### src/rtl/count_fifo.sv
// First-word fall-through FIFO for samples from a free-running counter.
// It tracks its fill level and counts writes that it rejects.
module count_fifo #(
   parameter int WIDTH = 8,
   parameter int DEPTH = 8   // power of two, >= 2
) (
   input  logic                     clk,
   input  logic                     rst_n,
   input  logic [WIDTH-1:0]         in_data,
   input  logic                     in_valid,
   output logic                     in_ready,
   output logic [WIDTH-1:0]         out_data,
   output logic                     out_valid,
   input  logic                     out_ready,
   output logic [$clog2(DEPTH):0]   level,
   output logic                     full,
   output logic                     empty,
   output logic [7:0]               drop_count
);

   localparam int AW = $clog2(DEPTH);
   localparam int LW = AW + 1;

   logic [WIDTH-1:0] r_mem [DEPTH];
   logic [AW-1:0]    r_wr_ptr;
   logic [AW-1:0]    r_rd_ptr;
   logic [LW-1:0]    r_level;
   logic [7:0]       r_drop_count;

   logic w_full;
   logic w_empty;
   logic w_push;
   logic w_pop;
   logic w_drop;

   // Valid/ready: a beat moves on a rising edge only when valid and ready are
   // both high that cycle. Ready and valid here are built from registered
   // state alone, so neither depends on the other side's handshake input.
   assign w_full  = (r_level == LW'(DEPTH));
   assign w_empty = (r_level == '0);
   assign w_push  = in_valid && !w_full;
   assign w_pop   = out_ready && !w_empty;
   assign w_drop  = in_valid && w_full;

   assign in_ready   = !w_full;
   assign out_valid  = !w_empty;
   assign out_data   = r_mem[r_rd_ptr];
   assign level      = r_level;
   assign full       = w_full;
   assign empty      = w_empty;
   assign drop_count = r_drop_count;

   // Storage is deliberately left out of reset; out_data is only meaningful
   // while out_valid is high.
   always_ff @(posedge clk) begin
      if (w_push) begin
         r_mem[r_wr_ptr] <= in_data;
      end
   end

   always_ff @(posedge clk or negedge rst_n) begin
      if (!rst_n) begin
         r_wr_ptr <= '0;
         r_rd_ptr <= '0;
      end else begin
         if (w_push) begin
            r_wr_ptr <= r_wr_ptr + AW'(1);
         end
         if (w_pop) begin
            r_rd_ptr <= r_rd_ptr + AW'(1);
         end
      end
   end

   always_ff @(posedge clk or negedge rst_n) begin
      if (!rst_n) begin
         r_level <= '0;
      end else begin
         case ({w_push, w_pop})
            2'b10:   r_level <= r_level + LW'(1);
            2'b01:   r_level <= r_level - LW'(1);
            default: r_level <= r_level;
         endcase
      end
   end

   // Saturates at 255 rather than wrapping.
   always_ff @(posedge clk or negedge rst_n) begin
      if (!rst_n) begin
         r_drop_count <= '0;
      end else if (w_drop && (r_drop_count != 8'hFF)) begin
         r_drop_count <= r_drop_count + 8'd1;
      end
   end

endmodule

### config.mk
export PLATFORM = asap7
export DESIGN_NAME = count_fifo
export DESIGN_NICKNAME = d
export VERILOG_FILES = /design/src/rtl/count_fifo.sv
export SDC_FILE = /design/constraint.sdc
export NUM_CORES = 1
export LEC_CHECK = 0
export BUFFER_PORTS_ARGS = -buffer_cell BUFx4_ASAP7_75t_R
export CAP_MARGIN = 40
export CORE_ASPECT_RATIO = 0.75
export CORE_MARGIN = 2
export CORE_UTILIZATION = 50
export CORNER = TC
export CTS_CLUSTER_DIAMETER = 15
export CTS_CLUSTER_SIZE = 30
export DETAILED_ROUTE_END_ITERATION = 10
export GPL_ROUTABILITY_DRIVEN = 0
export PLACE_DENSITY = 0.7
export REMOVE_ABC_BUFFERS = 1
export SLEW_MARGIN = 20
export SYNTH_ARGS = -nofsm -noshare
export SYNTH_HDL_FRONTEND = slang
export SYNTH_SLANG_ARGS = --single-unit
export TNS_END_PERCENT = 30
### constraint.sdc
# times in ps, capacitances in fF
create_clock -name clk -period 350 [get_ports clk]
set_clock_uncertainty 15 [all_clocks]
set_input_delay 17.5 -clock clk [delete_from_list [all_inputs] [get_ports clk]]
set_output_delay 17.5 -clock clk [all_outputs]
set_load 5 [all_outputs]
### asap7_excerpts/config.mk
# Excerpt of asap7/config.mk
# A value set with ?= is a default, which the design's own settings replace.
export DONT_USE_CELLS          = *x1p*_ASAP7* *xp*_ASAP7*
export DONT_USE_CELLS          += SDF* ICG*
export IO_PLACER_H             ?= M4
export IO_PLACER_V             ?= M5
export PLACE_DENSITY ?= 0.60
export MIN_ROUTING_LAYER       ?= M2
export MIN_CLK_ROUTING_LAYER   ?= M4
export MAX_ROUTING_LAYER       ?= M7
### asap7_excerpts/tech.lef
# Excerpt of asap7/lef/asap7_tech_1x_201209.lef
LAYER M1
  TYPE ROUTING ;
  DIRECTION VERTICAL ;
  PITCH 0.036 ;
  WIDTH 0.018 ;
END M1
LAYER M2
  TYPE ROUTING ;
  DIRECTION HORIZONTAL ;
  WIDTH 0.018 ;
  PITCH 0.045 0.036 ;
END M2
LAYER M3
  TYPE ROUTING ;
  DIRECTION VERTICAL ;
  PITCH 0.036 ;
  WIDTH 0.018 ;
END M3
LAYER M4
  TYPE ROUTING ;
  DIRECTION HORIZONTAL ;
  PITCH 0.048 ;
  WIDTH 0.024 ;
END M4
LAYER M5
  TYPE ROUTING ;
  DIRECTION VERTICAL ;
  PITCH 0.048 ;
  WIDTH 0.024 ;
END M5
LAYER M6
  TYPE ROUTING ;
  DIRECTION HORIZONTAL ;
  PITCH 0.064 ;
  WIDTH 0.032 ;
END M6
LAYER M7
  TYPE ROUTING ;
  DIRECTION VERTICAL ;
  PITCH 0.064 ;
  WIDTH 0.032 ;
  TYPE ROUTING ;
  DIRECTION VERTICAL ;
END M7
# Excerpt of asap7/lef/asap7sc7p5t_28_R_1x_220121a.lef
SITE asap7sc7p5t
  CLASS CORE ;
  SIZE 0.054 BY 0.270 ;
END asap7sc7p5t
### asap7_excerpts/setRC.tcl
# Excerpt of asap7/setRC.tcl
# Resistance in kohm and capacitance in fF, per um of wire. Final timing uses extracted values instead.
set_layer_rc -layer M2 -resistance 4.62311E-02 -capacitance 1.84542E-01
set_layer_rc -layer M3 -resistance 3.63251E-02 -capacitance 1.53955E-01
set_layer_rc -layer M4 -resistance 2.03083E-02 -capacitance 1.89434E-01
set_layer_rc -layer M5 -resistance 1.93005E-02 -capacitance 1.71593E-01
set_layer_rc -layer M6 -resistance 1.18619E-02 -capacitance 1.76146E-01
set_layer_rc -layer M7 -resistance 1.25311E-02 -capacitance 1.47030E-01
set_wire_rc -signal -resistance 3.23151E-02 -capacitance 1.73323E-01
set_wire_rc -clock -resistance 5.13971E-02 -capacitance 1.44549E-01
### asap7_excerpts/cells.lib
/* An excerpt, not the whole library; the values are those that the flow read. It holds, for a
   selection of cell families, the type with the most instances after synthesis of the first run.
   Some cells of the worst setup path after layout of the first run are included. Some of that
   path's arcs have their delay table, with only the index points near the path's slews and loads.
   Where several tables fit an arc's edges, the slowest sets its delay; tables that set no delay on
   this path are left out. Further tables are examples, with their first few index points only. All
   files have the units and conditions of the first. Everything else is left out. */
/* asap7/lib/NLDM/asap7sc7p5t_AO_RVT_TT_nldm_211120.lib.gz */
library (asap7sc7p5t_AO_RVT_TT_nldm_211120) {
  delay_model : table_lookup;
  capacitive_load_unit (1,ff);
  leakage_power_unit : "1pW";
  time_unit : "1ps";
  voltage_unit : "1V";
  nom_temperature : 25;
  nom_voltage : 0.7;
  operating_conditions (PVT_0P7V_25C) {
    process : 1;
    temperature : 25;
    voltage : 0.7;
  }
  lu_table_template (delay_template_7x7_x1) {
    variable_1 : input_net_transition;
    variable_2 : total_output_net_capacitance;
  }
  cell (AO21x1_ASAP7_75t_R) {
    area : 0.08748;
    pin (Y) {
      direction : output;
      function : "(A1 * A2) + (B)";
      timing () {
        related_pin : "B";
        timing_sense : positive_unate;
        timing_type : combinational;
        when : "(!A1 * A2)";
        cell_fall (delay_template_7x7_x1) {
          index_1 ("5, 10, 20");
          index_2 ("1.44, 2.88");
          values ( \
            "23.8612, 29.1279", \
            "25.1099, 30.3734", \
            "27.6486, 32.9208" \
          );
        }
      }
    }
    pin (A1) {
      direction : input;
      capacitance : 0.556025;
      rise_capacitance : 0.556025;
      fall_capacitance : 0.547479;
    }
    pin (A2) {
      direction : input;
      capacitance : 0.57002;
      rise_capacitance : 0.57002;
      fall_capacitance : 0.56961;
    }
    pin (B) {
      direction : input;
      capacitance : 0.570737;
      rise_capacitance : 0.56451;
      fall_capacitance : 0.570737;
    }
  }
}
/* asap7/lib/NLDM/asap7sc7p5t_INVBUF_RVT_TT_nldm_220122.lib.gz */
library (asap7sc7p5t_INVBUF_RVT_TT_nldm_211120) {
  lu_table_template (delay_template_7x7_x1) {
    variable_1 : input_net_transition;
    variable_2 : total_output_net_capacitance;
  }
  cell (BUFx4_ASAP7_75t_R) {
    area : 0.10206;
    pin (Y) {
      direction : output;
      function : "A";
      timing () {
        related_pin : "A";
        timing_sense : positive_unate;
        timing_type : combinational;
        cell_rise (delay_template_7x7_x1) {
          index_1 ("10, 20");
          index_2 ("5.76, 11.52");
          values ( \
            "29.4016, 35.8348", \
            "32.7854, 39.2986" \
          );
        }
        cell_fall (delay_template_7x7_x1) {
          index_1 ("5, 10");
          index_2 ("2.88, 5.76");
          values ( \
            "26.2343, 29.8807", \
            "27.8941, 31.5193" \
          );
        }
      }
    }
    pin (A) {
      direction : input;
      capacitance : 0.538751;
      rise_capacitance : 0.538751;
      fall_capacitance : 0.538594;
    }
  }
  cell (INVx1_ASAP7_75t_R) {
    area : 0.04374;
    leakage_power () {
      value : 51.1588;
    }
    pin (Y) {
      direction : output;
      function : "!A";
    }
    pin (A) {
      direction : input;
      capacitance : 0.619928;
      rise_capacitance : 0.619928;
      fall_capacitance : 0.619647;
    }
  }
}
/* asap7/lib/NLDM/asap7sc7p5t_OA_RVT_TT_nldm_211120.lib.gz */
library (asap7sc7p5t_OA_RVT_TT_nldm_211120) {
  lu_table_template (delay_template_7x7_x1) {
    variable_1 : input_net_transition;
    variable_2 : total_output_net_capacitance;
  }
  cell (OA21x2_ASAP7_75t_R) {
    area : 0.10206;
    pin (Y) {
      direction : output;
      function : "(A1 * B) + (A2 * B)";
      timing () {
        related_pin : "A2";
        timing_sense : positive_unate;
        timing_type : combinational;
        cell_fall (delay_template_7x7_x1) {
          index_1 ("5, 10, 20, 40");
          index_2 ("1.44, 2.88");
          values ( \
            "23.7496, 27.2029", \
            "25.1128, 28.5773", \
            "28.2634, 31.7266", \
            "34.282, 37.7652" \
          );
        }
      }
    }
    pin (A1) {
      direction : input;
      capacitance : 0.554684;
      rise_capacitance : 0.547145;
      fall_capacitance : 0.554684;
    }
    pin (A2) {
      direction : input;
      capacitance : 0.584891;
      rise_capacitance : 0.583924;
      fall_capacitance : 0.584891;
    }
    pin (B) {
      direction : input;
      capacitance : 0.572654;
      rise_capacitance : 0.572654;
      fall_capacitance : 0.565111;
    }
  }
}
/* asap7/lib/NLDM/asap7sc7p5t_SEQ_RVT_TT_nldm_220123.lib */
library (asap7sc7p5t_SEQ_RVT_TT_nldm_220123) {
  lu_table_template (delay_template_7x7) {
    variable_1 : input_net_transition;
    variable_2 : total_output_net_capacitance;
  }
  power_lut_template (passive_power_template_7x1) {
    variable_1 : input_transition_time;
  }
  cell (DFFASRHQNx1_ASAP7_75t_R) {
    area : 0.37908;
    pin (QN) {
      direction : output;
      function : "IQN";
      timing () {
        related_pin : "CLK";
        timing_sense : non_unate;
        timing_type : rising_edge;
        cell_rise (delay_template_7x7) {
          index_1 ("10, 20, 40, 80");
          index_2 ("0.72, 1.44, 2.88");
          values ( \
            "53.0107, 58.1956, 66.7304", \
            "56.3661, 61.5683, 70.0939", \
            "61.9452, 67.1315, 75.668", \
            "69.8395, 75.034, 83.5705" \
          );
        }
      }
    }
    pin (CLK) {
      direction : input;
      capacitance : 0.462899;
      rise_capacitance : 0.462899;
      fall_capacitance : 0.461096;
    }
    pin (D) {
      direction : input;
      capacitance : 0.561679;
      rise_capacitance : 0.561679;
      fall_capacitance : 0.558755;
    }
    pin (RESETN) {
      direction : input;
      capacitance : 0.73979;
      rise_capacitance : 0.73979;
      fall_capacitance : 0.737324;
    }
    pin (SETN) {
      direction : input;
      capacitance : 1.07945;
      rise_capacitance : 1.07724;
      fall_capacitance : 1.07945;
    }
    ff (IQN,IQNN) {
      clear : "!SETN";
      clocked_on : "CLK";
      next_state : "!D";
      preset : "!RESETN";
    }
  }
  cell (DFFHQNx1_ASAP7_75t_R) {
    area : 0.2916;
    leakage_power () {
      value : 229.737;
    }
    pin (QN) {
      direction : output;
      function : "IQN";
    }
    pin (CLK) {
      direction : input;
      capacitance : 0.474736;
      rise_capacitance : 0.474467;
      fall_capacitance : 0.474736;
      internal_power () {
        when : "(!D * !QN)";
        fall_power (passive_power_template_7x1) {
          index_1 ("5, 10");
          values ( \
            "0.573837, 0.570405" \
          );
        }
      }
    }
    pin (D) {
      direction : input;
      capacitance : 0.558822;
      rise_capacitance : 0.558822;
      fall_capacitance : 0.555706;
    }
    ff (IQN,IQNN) {
      clocked_on : "CLK";
      next_state : "!D";
    }
  }
}
/* asap7/lib/NLDM/asap7sc7p5t_SIMPLE_RVT_TT_nldm_211120.lib.gz */
library (asap7sc7p5t_SIMPLE_RVT_TT_nldm_211120) {
  lu_table_template (delay_template_7x7_x1) {
    variable_1 : input_net_transition;
    variable_2 : total_output_net_capacitance;
  }
  cell (AND3x1_ASAP7_75t_R) {
    area : 0.08748;
    leakage_power () {
      value : 100.76;
    }
    pin (Y) {
      direction : output;
      function : "(A * B * C)";
    }
    pin (A) {
      direction : input;
      capacitance : 0.589755;
      rise_capacitance : 0.589102;
      fall_capacitance : 0.589755;
    }
    pin (B) {
      direction : input;
      capacitance : 0.553015;
      rise_capacitance : 0.553015;
      fall_capacitance : 0.541101;
    }
    pin (C) {
      direction : input;
      capacitance : 0.55229;
      rise_capacitance : 0.55229;
      fall_capacitance : 0.539277;
    }
  }
  cell (NAND2x1_ASAP7_75t_R) {
    area : 0.08748;
    pin (Y) {
      direction : output;
      function : "(!A) + (!B)";
      timing () {
        related_pin : "A";
        timing_sense : negative_unate;
        timing_type : combinational;
        cell_fall (delay_template_7x7_x1) {
          index_1 ("10, 20, 40");
          index_2 ("0.72, 1.44, 2.88");
          values ( \
            "8.81233, 10.9406, 15.108", \
            "10.6367, 13.1409, 17.5877", \
            "13.2224, 16.3091, 21.5071" \
          );
        }
      }
    }
    pin (A) {
      direction : input;
      capacitance : 0.990183;
      rise_capacitance : 0.990183;
      fall_capacitance : 0.953971;
    }
    pin (B) {
      direction : input;
      capacitance : 0.990331;
      rise_capacitance : 0.988843;
      fall_capacitance : 0.990331;
    }
  }
}
Word level (Yosys, flattened, before mapping) --
Memories as Yosys holds them, arrays and structs flattened. Index checks and enable logic that the tools add are counted. Widths: inputs -> output; s select.
Cells by class: $add $sub $neg 5, eq/ne operators 4, multiplexer cells 3, reduce and logical (&&, ||, !) cells 8
Operator list (number):
- $add 8x1->8 const B | 1
- $ne 8x8->1 const B | 1
- $pmux 4 s2 | 1
- $add 3x1->3 const B | 2
- $add 4x1->4 const B | 1
- $eq 4x4->1 const B | 1
- $logic_and 1x1->1 | 4
- $logic_not 4->1 | 1
- $sub 4x1->4 const B | 1
- $eq 2x1->1 const B | 1
- $eq 2x2->1 const B | 1
- $logic_not 1->1 | 2
- $mux 1 | 2
- $reduce_bool 2->1 | 1
Word-level totals: bits in registers 18, memory bits (writable) 64, bits of input ports 12, output and inout port bits 24, word-level logic and storage cells 25, memories kept 1
Memories:
- r_mem | words 8, bits a word 8, rd ports 1, clocked after memory_dff 0, write ports 1, line 24 | logic [WIDTH-1:0] r_mem [DEPTH];

Longest topological paths before layout --
Gate-level depths: netlist of the first run.
depth after elaboration 5, mapped depth 9, mapped depth without buffers 8

Worst setup path before layout of the first run --
OpenSTA, ideal clock, no wires.
path type flip-flop to flip-flop, from reg r_level[3], in the netlist level[3], to reg r_level[2], in the netlist level[2], setup time 18.8 ps, arrival 317.6 ps, required time 316.2 ps, setup slack -1.4 ps, cell stages (with the launch flop) 10, buffers on the path 1, clock period less this slack 351.4 ps, cells stage by stage DFFASRHQNx1 BUFx3 INVx1 AO21x1 AND3x1 FAx1 INVx1 AND3x1 OA211x2 OR3x1
Between the ends: cells in the longest elaborated chain, start to end 5, elaborated cells between the ends (all ways) 10, those cells by class eq/ne: 3; mux: 1; reduce/logical: 6
RTL lines:
- start, declared | line 27 | logic [LW-1:0] r_level;
- start signal, assigned | line 80 | 2'b10: r_level <= r_level + LW'(1);
- start signal, assigned | line 81 | 2'b01: r_level <= r_level - LW'(1);
- start signal, assigned | line 82 | default: r_level <= r_level;
- $eq 4x4->1 / $logic_not 4->1 (equally long branches) | line 39, 40
- $logic_not 1->1 (on tied branches) | line 41, 42
- $logic_and 1x1->1 (on tied branches) | line 41, 42
- $eq 2x1->1 / $eq 2x2->1 (equally long branches) | line 79 | case ({w_push, w_pop})
- $pmux 4 s2 / $reduce_bool 2->1 (equally long branches)
Parallel ways exist; a longest one is shown, timed or not. A chain may end at the register's enable or synchronous reset.

Worst setup path in the final report of the first run --
from reg r_rd_ptr[1], to out out_data[0]
Between the ends: cells in the longest elaborated chain, start to end 1
RTL lines:
- start, declared | line 26 | logic [AW-1:0] r_rd_ptr;
- start signal, assigned | line 70 | r_rd_ptr <= r_rd_ptr + AW'(1);
- $mem_v2 8x8
- end, declared | line 12 | output logic [WIDTH-1:0] out_data,
No other way between the ends.

Use of the excerpt's cells after synthesis of the first run --
Cells by type:
- INVx1 | number 79, area of all instances 3.455 um^2
- AND3x1 | number 67, area of all instances 5.861 um^2
- DFFHQNx1 | number 64, area of all instances 18.662 um^2
- AO21x1 | number 42, area of all instances 3.674 um^2
- NAND2x1 | number 34, area of all instances 2.974 um^2
- DFFASRHQNx1 | number 18, area of all instances 6.823 um^2
- OA21x2 | number 12, area of all instances 1.225 um^2
- other types (28) | number 169, area of all instances 18.050 um^2
- total | number 485, area of all instances 60.726 um^2

Cell delays on the worst setup path of the routed design of the first run --
With extracted wires. A load is pins plus wire; the timer also models wire resistance, so a delay can differ from the table's value at that load.
Launch: path type flip-flop to output port, clock arrival at the launching flip-flop 64.2 ps
Arc by arc:
- DFFASRHQNx1 | timing arc CLK to QN, edge in and out rise to rise, input wire delay 0.0 ps, input transition 25.2 ps, load 1.29 fF, cell delay 61.9 ps
- BUFx6f | timing arc A to Y, edge in and out rise to rise, input wire delay 0.1 ps, input transition 24.7 ps, load 6.45 fF, cell delay 23.1 ps
- BUFx4 | timing arc A to Y, edge in and out rise to rise, input wire delay 1.9 ps, input transition 15.9 ps, load 6.70 fF, cell delay 32.2 ps
- NAND2x1 | timing arc A to Y, edge in and out rise to fall, input wire delay 0.3 ps, input transition 22.1 ps, load 0.46 fF, cell delay 10.0 ps
- OA211x2 | timing arc B to Y, edge in and out fall to fall, input wire delay 0.0 ps, input transition 11.1 ps, load 0.73 fF, cell delay 35.2 ps
- AO21x1 | timing arc B to Y, edge in and out fall to fall, input wire delay 0.1 ps, input transition 13.0 ps, load 1.65 fF, cell delay 26.5 ps
- OA21x2 | timing arc A2 to Y, edge in and out fall to fall, input wire delay 0.4 ps, input transition 16.8 ps, load 0.57 fF, cell delay 25.1 ps
- BUFx4 | timing arc A to Y, edge in and out fall to fall, input wire delay 0.0 ps, input transition 8.4 ps, load 5.25 fF, cell delay 30.0 ps
At the end point: arrival 311.9 ps, required time 317.5 ps, setup slack 5.6 ps

==> results.tsv, run 1 <==
stage	metric	value	unit
power	ir_drop	6670	uV
routing	post_drt_wl_per_cell	2.05	um
floorplanning	core_area	116	um^2
final_layout	antennaDiodeCount	0	
sta	setup_violations	0	
final_layout	seq_area	25.5	um^2
final_layout	multi_input_area	29.1	um^2
routing	wl	1320	um
worst_setup_path	cp_top_family	compound AO/OA/AOI/OAI gates	
global_routing	grt_first_pass_wirelength	2000	um
clock_tree	htree_levels	3	
final_layout	drive_above_1_share	0.357	
worst_setup_path	start_kind	flip-flop	
global_routing	grt_pass1_vias	3966	
final_layout	fillers	627	
clock_tree	cts.sinks	82	
global_routing	grt_overflow	0	
worst_setup_path	slowest_stage	DFFASRHQNx1	
run_status	status	complete, no violations	
worst_setup_path	setup.worst_path.class	flip-flop to output port	
synth	seq_area_frac_synth	0.420	
floorplanning	io-pin-count	36	
routing	ant_nets	0	
routing	vias	4549	
worst_hold_path	min_path_type	input pin to flip-flop	
clock_tree	cts_buffer_depth	2	
clock_tree	root_buffer	BUFx4	
final_layout	final_nets	583	
worst_setup_path	critPathMostFrequentCell	BUFx4	
synth	yosys.area_share.simple	0.233	
synth	synth_compound_area_frac	0.221	
sta	finalSetupTns	0	ps
routing	drt_iter0_drc	146	
sta	rsz0062_at_grt	yes	
clock_tree	numCtsBuffers	9	
sta	hold_slack	1.93	ps
final_layout	layout.cells.non_filler	643	
global_routing	grtUsageTotal	0.0683	
placement	hpwl	861	um
synth	synth.avg_cell_area	0.125	um^2
synth	yosys_register_bits	82	
sta	hold_viol	0	
routing	via_per_inst	7.07	
routing	wl_m3	594	um
worst_setup_path	path_buf_inv	3	
routing	drc	0	
floorplanning	start_util	0.524	
global_routing	grt_max_degree	42	
sta	max_freq	2900	MHz
floorplanning	rows	34	
routing	detail_route.first_pass.iterations	4	
floorplanning	die_h	13.5	um
placement	dpl.cell_count	592	
synth	synth_comb_area_leader	simple AND/OR/NAND/NOR gates	
final_layout	area_growth	16.4	%
synth	yosysUniqueCellTypes	35	
placement	io_buffers	35	
sta	worst_pin_slew	83.6	ps
power	p_leak	58.3	nW
clock_tree	clk_pin_slew	25	ps
worst_setup_path	crit_chain	BUFx6f, BUFx4, NAND2x1, OA211x2, AO21x1, OA21x2, BUFx4	
worst_setup_path	worstPathArrival	312	ps
routing	routedLengthm2	542	um
sta	drv_slew	0	
synth	ys_warn_count	1	
synth	synthCells	485	
clock_tree	insertion_delay	64	ps
worst_setup_path	critPathMaxFanout	5	
floorplanning	die-area	227	um^2
clock_tree	cts_tree	done	
flow_run	drv_cap	0	
synth	synth-xor-area-share	0.0216	
final_layout	fin_util	0.610	
worst_setup_path	endpoint_kind	output port	
sta	post-route-period-util	0.984	
synth	netlist_area	60.7	um^2
synth	synth-adder-area-share	0.00336	
power	cellPowerDensity	24000	mW/mm^2
worst_setup_path	crit_required	318	ps
sta	slew-limit-headroom	0.739	
routing	dr_wl_m4	145	um
sta	min_period	344	ps
worst_setup_path	slowest_delay	62	ps
floorplanning	die_x	16.7	um
layer usage:
metal,part of all wire,global-route usage,vias to the layer above
M1,-,-,1764
M2,0.41,0.174,2451
M3,0.45,0.121,294
M4,0.11,0.0195,40
M5,0.027,0.0182,0
M6,0,0,0
M7,0,0,-
cell usage after synthesis:
| cell type | instances | area, um^2 |
|---|---|---|
| INVx2 | 1 | 0.0583 |
| AND4x2 | 1 | 0.117 |
| AND2x2 | 4 | 0.350 |
| OR3x1 | 13 | 1.14 |
| AND5x1 | 1 | 0.117 |
| OA211x2 | 30 | 3.50 |
| BUFx2 | 14 | 1.02 |
| OR5x1 | 2 | 0.233 |
| AO31x2 | 1 | 0.233 |
| OAI21x1 | 5 | 0.583 |
| BUFx3 | 6 | 0.525 |
| NAND3x2 | 1 | 0.292 |
| NOR2x2 | 1 | 0.146 |
| OR4x1 | 2 | 0.204 |
| OA21x2 | 12 | 1.22 |
| XNOR2x1 | 2 | 0.350 |
| OR2x2 | 1 | 0.0875 |
| AOI22x1 | 1 | 0.146 |
| NAND2x1 | 34 | 2.97 |
| AO21x2 | 40 | 4.08 |
| DFFHQNx1 | 64 | 18.7 |
| AND4x1 | 2 | 0.204 |
| NOR3x1 | 1 | 0.160 |
| DFFASRHQNx1 | 18 | 6.82 |
| XNOR2x2 | 6 | 0.962 |
| TIEHIx1 | 1 | 0.0437 |
| AND2x4 | 2 | 0.292 |
| BUFx4f | 5 | 0.583 |
| FAx1 | 1 | 0.204 |
| BUFx6f | 3 | 0.437 |
| AND3x1 | 67 | 5.86 |
| INVx1 | 79 | 3.46 |
| AO21x1 | 42 | 3.67 |
| OR4x2 | 2 | 0.233 |
| NOR2x1 | 20 | 1.75 |
metrics by stage:
stage / instance area, um^2 / setup slack, ps / total power, mW
global route: 70.7 / -2.03 / 1.76
global placement: 66.0 / 25.2 / 1.48
CTS: 69.8 / 2.54 / 1.67
floorplan: 58.9 / -36.1 / 1.28
detailed placement: 66.0 / 16.5 / 1.49
finish: 70.7 / 5.64 / 1.70
final timing paths:
check | startpoint | to | slack [ps] | cells after the start
setup reg to reg | level[2]$_DFFE_PN0P_ | level[2]$_DFFE_PN0P_ | 11 | 8
max in group asynchronous | rst_n | drop_count[6]$_DFFE_PN0P_ | 283 | 5
hold reg to reg | drop_count[7]$_DFFE_PN0P_ | drop_count[7]$_DFFE_PN0P_ | 46 | 1
setup / recovery | r_rd_ptr[1]$_DFFE_PN0P_ | out_data[0] | 6 | 7
hold / removal | in_data[3] | r_mem[3][3]$_DFFE_PP_ | 2 | 4
min in group asynchronous | rst_n | level[1]$_DFFE_PN0P_ | 10 | 5
worst min-delay path, cell delays in order:
cell,delay (ps)
BUFx2,15
BUFx4,29
AND3x1,17
AO21x1,17
layout make-up:
| cell class | instances | share of cell area |
|---|---|---|
| tap | 68 | 0.0280 |
| clock inverter | 1 | 0.00103 |
| multi-input combinational | 294 | 0.412 |
| sequential | 82 | 0.360 |
| timing repair buffer | 85 | 0.114 |
| inverter | 80 | 0.0501 |
| tie | 18 | 0.0111 |
| clock buffer | 15 | 0.0235 |
cells in the final DEF (no fill, tap or decap), types with 5 or more instances in the layout:
master,instances
OAI21x1,5
AO21x2,40
NOR2x1,20
BUFx2,30
AO21x1,42
BUFx4,45
OR3x1,13
OA211x2,30
INVx1,77
TIEHIx1,18
DFFHQNx1,64
BUFx3,15
XNOR2x2,6
NAND2x1,34
AND3x1,67
DFFASRHQNx1,18
OA21x2,12
sequential cells by signal, indices dropped and copies added (netlist names):
signal,count
drop_count,8
level,4
r_mem,64
r_rd_ptr,3
r_wr_ptr,3
report_power, final:
group | total (mW) | leakage, nW | switching, mW | internal, mW
combinational | 0.931 | 38.2 | 0.466 | 0.465
clock | 0.177 | 2.11 | 0.0926 | 0.0847
sequential | 0.591 | 18.0 | 0.0877 | 0.503
total | 1.70 | 58.3 | 0.646 | 1.05
logic make-up after synthesis:
group,count (synthesis)
AND/OR/NAND/NOR,154
AO/OA/AOI/OAI,131
buffers and inverters,108
flip-flops,82
XOR/XNOR,8
adder cells (fa/ha/maj),1
other,1
repair_timing:
action                                 4_1_cts  5_1_grt
endpoints found under the hold margin       89       10
gates cloned                                 0        3
gates resized for setup                      4        5
setup buffers                                3        2
hold buffers                                23        4
setup endpoints to repair                    8        8
Power figures use the tool's default switching activity.
==> run 2: changes to the inputs <==
--- a/config.mk
+++ b/config.mk
@@ -15,8 +15,10 @@
 export CTS_CLUSTER_SIZE = 30
 export DETAILED_ROUTE_END_ITERATION = 10
 export GPL_ROUTABILITY_DRIVEN = 0
-export PLACE_DENSITY = 0.7
+export GPL_TIMING_DRIVEN = 1
+export PLACE_DENSITY = 0.77
 export REMOVE_ABC_BUFFERS = 1
+export SETUP_SLACK_MARGIN = 30.0
 export SLEW_MARGIN = 20
 export SYNTH_ARGS = -nofsm -noshare
 export SYNTH_HDL_FRONTEND = slang
==> results.tsv, run 2 (synthesis results as in run 1) <==
stage	metric	value	unit	change
power	p_int	1.09	mW	+3.3%
routing	wl	1350	um	+2.2%
final_layout	area_growth	18.5	%	
final_layout	fillers	601		-4.1%
global_routing	grtUsageTotal	0.0723		+0.00403
final_layout	design_area	72.0	um^2	+1.8%
worst_setup_path	crit_required	318	ps	about the same
clock_tree	clk_pin_slew	26	ps	about the same
floorplanning	die_x	16.7	um	unchanged
final_layout	antennaDiodeCount	0		unchanged
worst_setup_path	endpoint_kind	output port		
worst_setup_path	reg2reg_from	level[2]$_DFFE_PN0P_		
final_layout	seq_area	25.5	um^2	unchanged
floorplanning	start_util	0.524		unchanged
floorplanning	io-pin-count	36		unchanged
worst_setup_path	critPathMaxFanout	5		unchanged
floorplanning	die_h	13.5	um	unchanged
worst_setup_path	rrSetupSlack	20	ps	+9 ps
clock_tree	numCtsBuffers	9		unchanged
clock_tree	insertion_delay	64	ps	about the same
sta	rsz0062_at_grt	yes		
sta	min_period	335	ps	-9.66 ps
placement	placed_area	65.8	um^2	-0.31%
worst_setup_path	crit_chain	BUFx3, BUFx6f, NAND2x1, OA211x2, OR3x1, OA21x2, BUFx6f		
worst_setup_path	r2r.worst_path.cells	9		+1
global_routing	grt_max_degree	19		-55%
power	pwr-share-clk	0.094		-0.010
worst_hold_path	worstHoldStart	in_data[2]		
worst_setup_path	cp_top_family	buffers and inverters		
worst_setup_path	setup.worst_path.class	flip-flop to output port		
sta	setup_violations	0		unchanged
sta	finalSetupTns	0	ps	unchanged
worst_setup_path	worstPathArrival	302	ps	-10 ps
placement	io_buffers	35		unchanged
run_status	status	complete, no violations		
worst_setup_path	r2r-end	level[2]$_DFFE_PN0P_		
power	ir_drop	5550	uV	-17%
power	cellPowerDensity	24400	mW/mm^2	+1.4%
clock_tree	cts_buffer_depth	2		unchanged
final_layout	final_cell_mix	INVx1 (76), AND3x1 (66), DFFHQNx1 (64), AO21x2 (41), AO21x1 (41)		
worst_hold_path	min_to	r_mem[3][2]$_DFFE_PP_		
worst_setup_path	critPathMostFrequentCell	BUFx6f		
power	p_leak	60.2	nW	+3.4%
final_layout	multi_input_area	29.1	um^2	about the same
sta	worst_pin_slew	99.6	ps	+16.0 ps
final_layout	final_nets	591		+1.4%
worst_setup_path	start_kind	flip-flop		
routing	drt_iter0_drc	122		-16%
global_routing	grt_overflow	0		unchanged
clock_tree	root_buffer	BUFx4		
sta	drv_slew	0		unchanged
floorplanning	die-area	227	um^2	unchanged
flow_run	drv_cap	0		unchanged
sta	hold_slack	0.765	ps	-1.17 ps
routing	drc	0		unchanged
sta	hold_viol	0		unchanged
final_layout	regMostFlops	r_mem		
worst_hold_path	hold_depth	4		unchanged
routing	ant_nets	0		unchanged
power	p_switching	0.666	mW	+3.1%
routing	via_per_inst	7.21		+1.9%
routing	post_drt_wl_per_cell	2.07	um	+1.1%
worst_setup_path	slowest_stage	DFFASRHQNx1		
clock_tree	htree_levels	3		unchanged
final_layout	drive_above_1_share	0.369		+0.0129
worst_setup_path	slowest_delay	67	ps	+5 ps
global_routing	grt_first_pass_wirelength	2110	um	+5.8%
final_layout	largest_register_ff_count	64		unchanged
clock_tree	cts.sinks	82		unchanged
sta	slew-limit-headroom	0.689		-0.0500
sta	max_freq	2990	MHz	+2.9%
placement	hpwl	903	um	+4.9%
final_layout	final_common_cell	INVx1		
floorplanning	core_area	116	um^2	unchanged
worst_hold_path	min_path_type	input pin to flip-flop		
global_routing	grt_pass1_vias	4247		+7.1%
power	p_sw_frac	0.380		-0.000432
routing	detail_route.first_pass.iterations	3		-1
power	combPwrFrac	0.571		+0.023
floorplanning	rows	34		unchanged
clock_tree	cts_tree	done		
worst_setup_path	path_buf_inv	3		unchanged
power	seqPwrFrac	0.335		-0.013
sta	post-route-period-util	0.956		-0.0276
routing	vias	4688		+3.1%
## run 2: cell types whose count changed in the layout (fill, tap and decap cells not counted), sizes merged
cell  before  now
BUF      100  106
INV       81   82
## run 2: worst min-delay path, stage by stage
cell    delay (ps)
BUFx2           15
BUFx4           29
AND3x1          18
AO21x1          18
## run 2: how the worst max path moves through the flow
| stage | startpoint | end | slack [ps] | cells after the start |
|---|---|---|---|---|
| 6_report | r_rd_ptr[0]$_DFFE_PN0P_ | out_data[6] | 15 | 7 |
| 5_1_grt | r_rd_ptr[0]$_DFFE_PN0P_ | out_data[3] | 5 | 7 |
| 4_1_cts | r_rd_ptr[0]$_DFFE_PN0P_ | out_data[0] | 15 | 6 |
| 3_5_place_dp | level[0]$_DFFE_PN0P_ | level[2]$_DFFE_PN0P_ | 10 | 8 |
| 3_3_place_gp | level[0]$_DFFE_PN0P_ | level[2]$_DFFE_PN0P_ | 23 | 8 |
| 2_1_floorplan | r_rd_ptr[0]$_DFFE_PN0P_ | out_data[7] | -36 | 4 |
## run 2: per-stage QoR
stage	total power, mW	setup WS (ps)	utilization	std cells
finish	1.75	15.3	0.620	650
global route	1.81	5.25	0.620	650
CTS	1.71	14.8	0.609	641
detailed placement	1.49	10.1	0.567	591
global placement	1.48	22.8	0.567	591
floorplan	1.28	-36.1	-	474
## run 2: power groups by stage
stage / registers [mW] / logic [mW] / clock network, mW
after detailed placement: 0.606 / 0.882 / 0
final: 0.587 / 1.00 / 0.165
after global placement: 0.604 / 0.873 / 0
after floorplan: 0.646 / 0.634 / 0
after global routing: 0.595 / 1.04 / 0.173
after CTS: 0.587 / 0.956 / 0.164
## run 2: metal layers
| metal | wire, um | track usage | part of all wire |
|---|---|---|---|
| M4 | 156 | 0.0239 | 0.12 |
| M2 | 488 | 0.165 | 0.36 |
| M6 | 0 | 0 | 0 |
| M3 | 669 | 0.145 | 0.50 |
| M7 | 0 | 0 | 0 |
| M5 | 33 | 0.0175 | 0.024 |
## run 2: area by class of cell
class                      count  share of cell area
multi-input combinational    294               0.405
sequential                    82               0.354
timing repair buffer          93               0.131
inverter                      80              0.0496
tap                           68              0.0276
clock buffer                  13              0.0192
tie                           18              0.0109
clock inverter                 2             0.00203
## run 2: what timing repair did
item / CTS / global route
pin swaps: 2 / 10
gates resized for setup: 22 / 17
hold endpoints to repair: 88 / 2
setup buffers: 8 / 7
cloned: 4 / 0
setup endpoints to repair: 9 / 34
hold buffers: 23 / 2
==> run 3: changes to the inputs <==
--- a/config.mk
+++ b/config.mk
@@ -7,7 +7,7 @@
 export LEC_CHECK = 0
 export BUFFER_PORTS_ARGS = -buffer_cell BUFx4_ASAP7_75t_R
 export CAP_MARGIN = 40
-export CORE_ASPECT_RATIO = 0.75
+export CORE_ASPECT_RATIO = 1.1
 export CORE_MARGIN = 2
 export CORE_UTILIZATION = 50
 export CORNER = TC
==> results.tsv, run 3 (synthesis results as in run 1) <==
stage	metric	value	unit	change
run_status	status	complete, no violations		
power	seqPwrFrac	0.338		+0.003
worst_setup_path	setup.worst_path.class	flip-flop to output port		
clock_tree	htree_levels	3		unchanged
sta	slew-limit-headroom	0.686		-0.00238
power	combPwrFrac	0.566		-0.005
clock_tree	cts_tree	done		
routing	drt_iter0_drc	77		-37%
placement	io_buffers	35		unchanged
floorplanning	start_util	0.514		-0.00969
routing	ant_nets	0		unchanged
final_layout	antennaDiodeCount	0		unchanged
routing	routedLengthm2	483	um	-1.0%
worst_setup_path	crit_chain	BUFx3, BUFx12f, BUFx6f, NOR2x2, AO21x1, AO21x1, OA21x2, BUFx6f		
worst_setup_path	slowest_delay	66	ps	about the same
routing	wl	1340	um	-0.37%
worst_hold_path	min_path_type	input pin to async pin		
worst_setup_path	reg2reg_from	level[2]$_DFFE_PN0P_		
placement	hpwl	872	um	-3.5%
worst_setup_path	endpoint_kind	output port		
final_layout	final_nets	595		+0.68%
global_routing	grt_pass1_vias	4180		-1.6%
worst_setup_path	path_depth	8		+1
clock_tree	clk_pin_slew	25	ps	-2 ps
global_routing	grt_first_pass_wirelength	2130	um	+1.1%
final_layout	area_growth	20.4	%	
clock_tree	insertion_delay	65	ps	about the same
clock_tree	cts_buffer_depth	2		unchanged
worst_setup_path	path_buf_inv	4		+1
worst_setup_path	startpoint	r_rd_ptr[1]$_DFFE_PN0P_		
routing	drc	0		unchanged
global_routing	grt_max_degree	19		unchanged
worst_setup_path	r2r.worst_path.cells	8		-1
clock_tree	numCtsBuffers	9		unchanged
power	cellPowerDensity	24100	mW/mm^2	-1.2%
power	ir_drop	13600	uV	+150%
power	pwr-share-clk	0.096		+0.002
sta	max_freq	2970	MHz	-0.58%
floorplanning	die_x	14.5	um	-13%
power	p_leak	61.0	nW	+1.3%
worst_setup_path	critPathMaxFanout	8		+3
sta	finalSetupTns	0	ps	unchanged
worst_setup_path	crit_required	318	ps	about the same
floorplanning	core_area	118	um^2	+1.9%
placement	placed_area	66.4	um^2	+0.93%
clock_tree	cts.sinks	82		unchanged
worst_setup_path	start_kind	flip-flop		
power	p_switching	0.666	mW	about the same
worst_setup_path	r2r-end	level[2]$_DFFE_PN0P_		
floorplanning	rows	42		+24%
worst_setup_path	cp_top_family	buffers and inverters		
final_layout	drive_above_1_share	0.376		+0.00707
worst_setup_path	worstPathArrival	304	ps	+2 ps
final_layout	largest_register_ff_count	64		unchanged
final_layout	final_common_cell	INVx1		
worst_setup_path	rrSetupSlack	23	ps	+3 ps
routing	wl_m3	700	um	+4.6%
sta	hold_viol	0		unchanged
routing	via_per_inst	6.73		-6.7%
power	p_int	1.09	mW	+0.61%
sta	post-route-period-util	0.962		+0.00558
sta	worst_pin_slew	100	ps	+0.763 ps
routing	dr_wl_m4	129	um	-17%
sta	setup_violations	0		unchanged
floorplanning	die-area	226	um^2	-0.36%
worst_setup_path	slowest_stage	DFFASRHQNx1		
clock_tree	root_buffer	BUFx4		
worst_setup_path	crit_end	out_data[2]		
routing	vias	4515		-3.7%
global_routing	grt_overflow	0		unchanged
floorplanning	io-pin-count	36		unchanged
sta	drv_slew	0		unchanged
routing	detail_route.first_pass.iterations	5		+2
flow_run	drv_cap	0		unchanged
final_layout	design_area	73.1	um^2	+1.6%
routing	post_drt_wl_per_cell	2.00	um	-3.5%
sta	rsz0062_at_grt	yes		
floorplanning	die_h	15.6	um	+15%
power	p_sw_frac	0.379		-0.00147
final_layout	regMostFlops	r_mem		
final_layout	final_cell_mix	INVx1 (76), AND3x1 (67), DFFHQNx1 (64), AO21x1 (42), AO21x2 (40)		
global_routing	grtUsageTotal	0.0724		about the same
sta	min_period	337	ps	+1.95 ps
==> run 3: changes by cell type in the layout (fill, tap and decap cells not counted), sizes merged <==
cell / delta
BUF: +5
==> run 3: worst min path at each step <==
stage,startpoint,endpoint,depth (start not counted)
after floorplan,rst_n,drop_count[0]$_DFFE_PN0P_,0
after global placement,rst_n,drop_count[4]$_DFFE_PN0P_,1
after detailed placement,rst_n,level[0]$_DFFE_PN0P_,1
after CTS,in_data[6],r_mem[2][6]$_DFFE_PP_,4
after global routing,out_ready,level[3]$_DFFE_PN0P_,5
final,rst_n,level[0]$_DFFE_PN0P_,5
==> run 3: metrics by stage <==
step	hold WS (ps)	setup WS (ps)	total power, mW	cells	utilization
finish	10.2	13.3	1.76	671	0.619
global route	6.19	4.44	1.82	671	0.619
CTS	0.0273	11.2	1.70	657	0.601
detailed placement	12.2	27.6	1.49	608	0.562
global placement	12.1	35.2	1.48	608	0.562
floorplan	-18.7	-36.1	1.28	474	-
==> run 3: final cells by class <==
type                       instances  area [um^2]
tie                               18        0.787
fill                             620         45.1
clock buffer                      14         1.49
multi-input combinational        294         29.3
sequential                        82         25.5
clock inverter                     2        0.146
tap                               84         2.45
inverter                          80         3.56
timing repair buffer              97         9.90
==> run 3: tightest hold or removal path, cell delays in order <==
cell and delay, ps:
BUFx2 13, BUFx2 15, BUFx2 15, BUFx4 21
BUFx2 44
==> run 3: repair_timing <==
item | 4_1_cts | 5_1_grt
hold endpoints to repair | 90 | 12
cloned | 3 | 2
setup endpoints to repair | 9 | 37
resized for setup | 16 | 25
setup buffers | 6 | 6
hold buffers | 24 | 6
pin swaps | 2 | 9
==> run 3: power groups by stage <==
stage	logic (mW)	clock network [mW]	registers [mW]
2_1_floorplan	0.634	0	0.646
4_1_cts	0.938	0.170	0.592
6_report	0.996	0.169	0.595
3_5_place_dp	0.877	0	0.611
3_3_place_gp	0.867	0	0.609
5_1_grt	1.04	0.178	0.603
==> run 3: per-layer routing <==
layer | share of wire | global-route usage | vias to the layer above
M4 | 0.096 | 0.0215 | 26
M2 | 0.36 | 0.153 | 2443
M5 | 0.022 | 0.0240 | 2
M6 | 0 | 0 | 0
M3 | 0.52 | 0.152 | 257
M1 | - | - | 1787
M7 | 0 | 0 | -
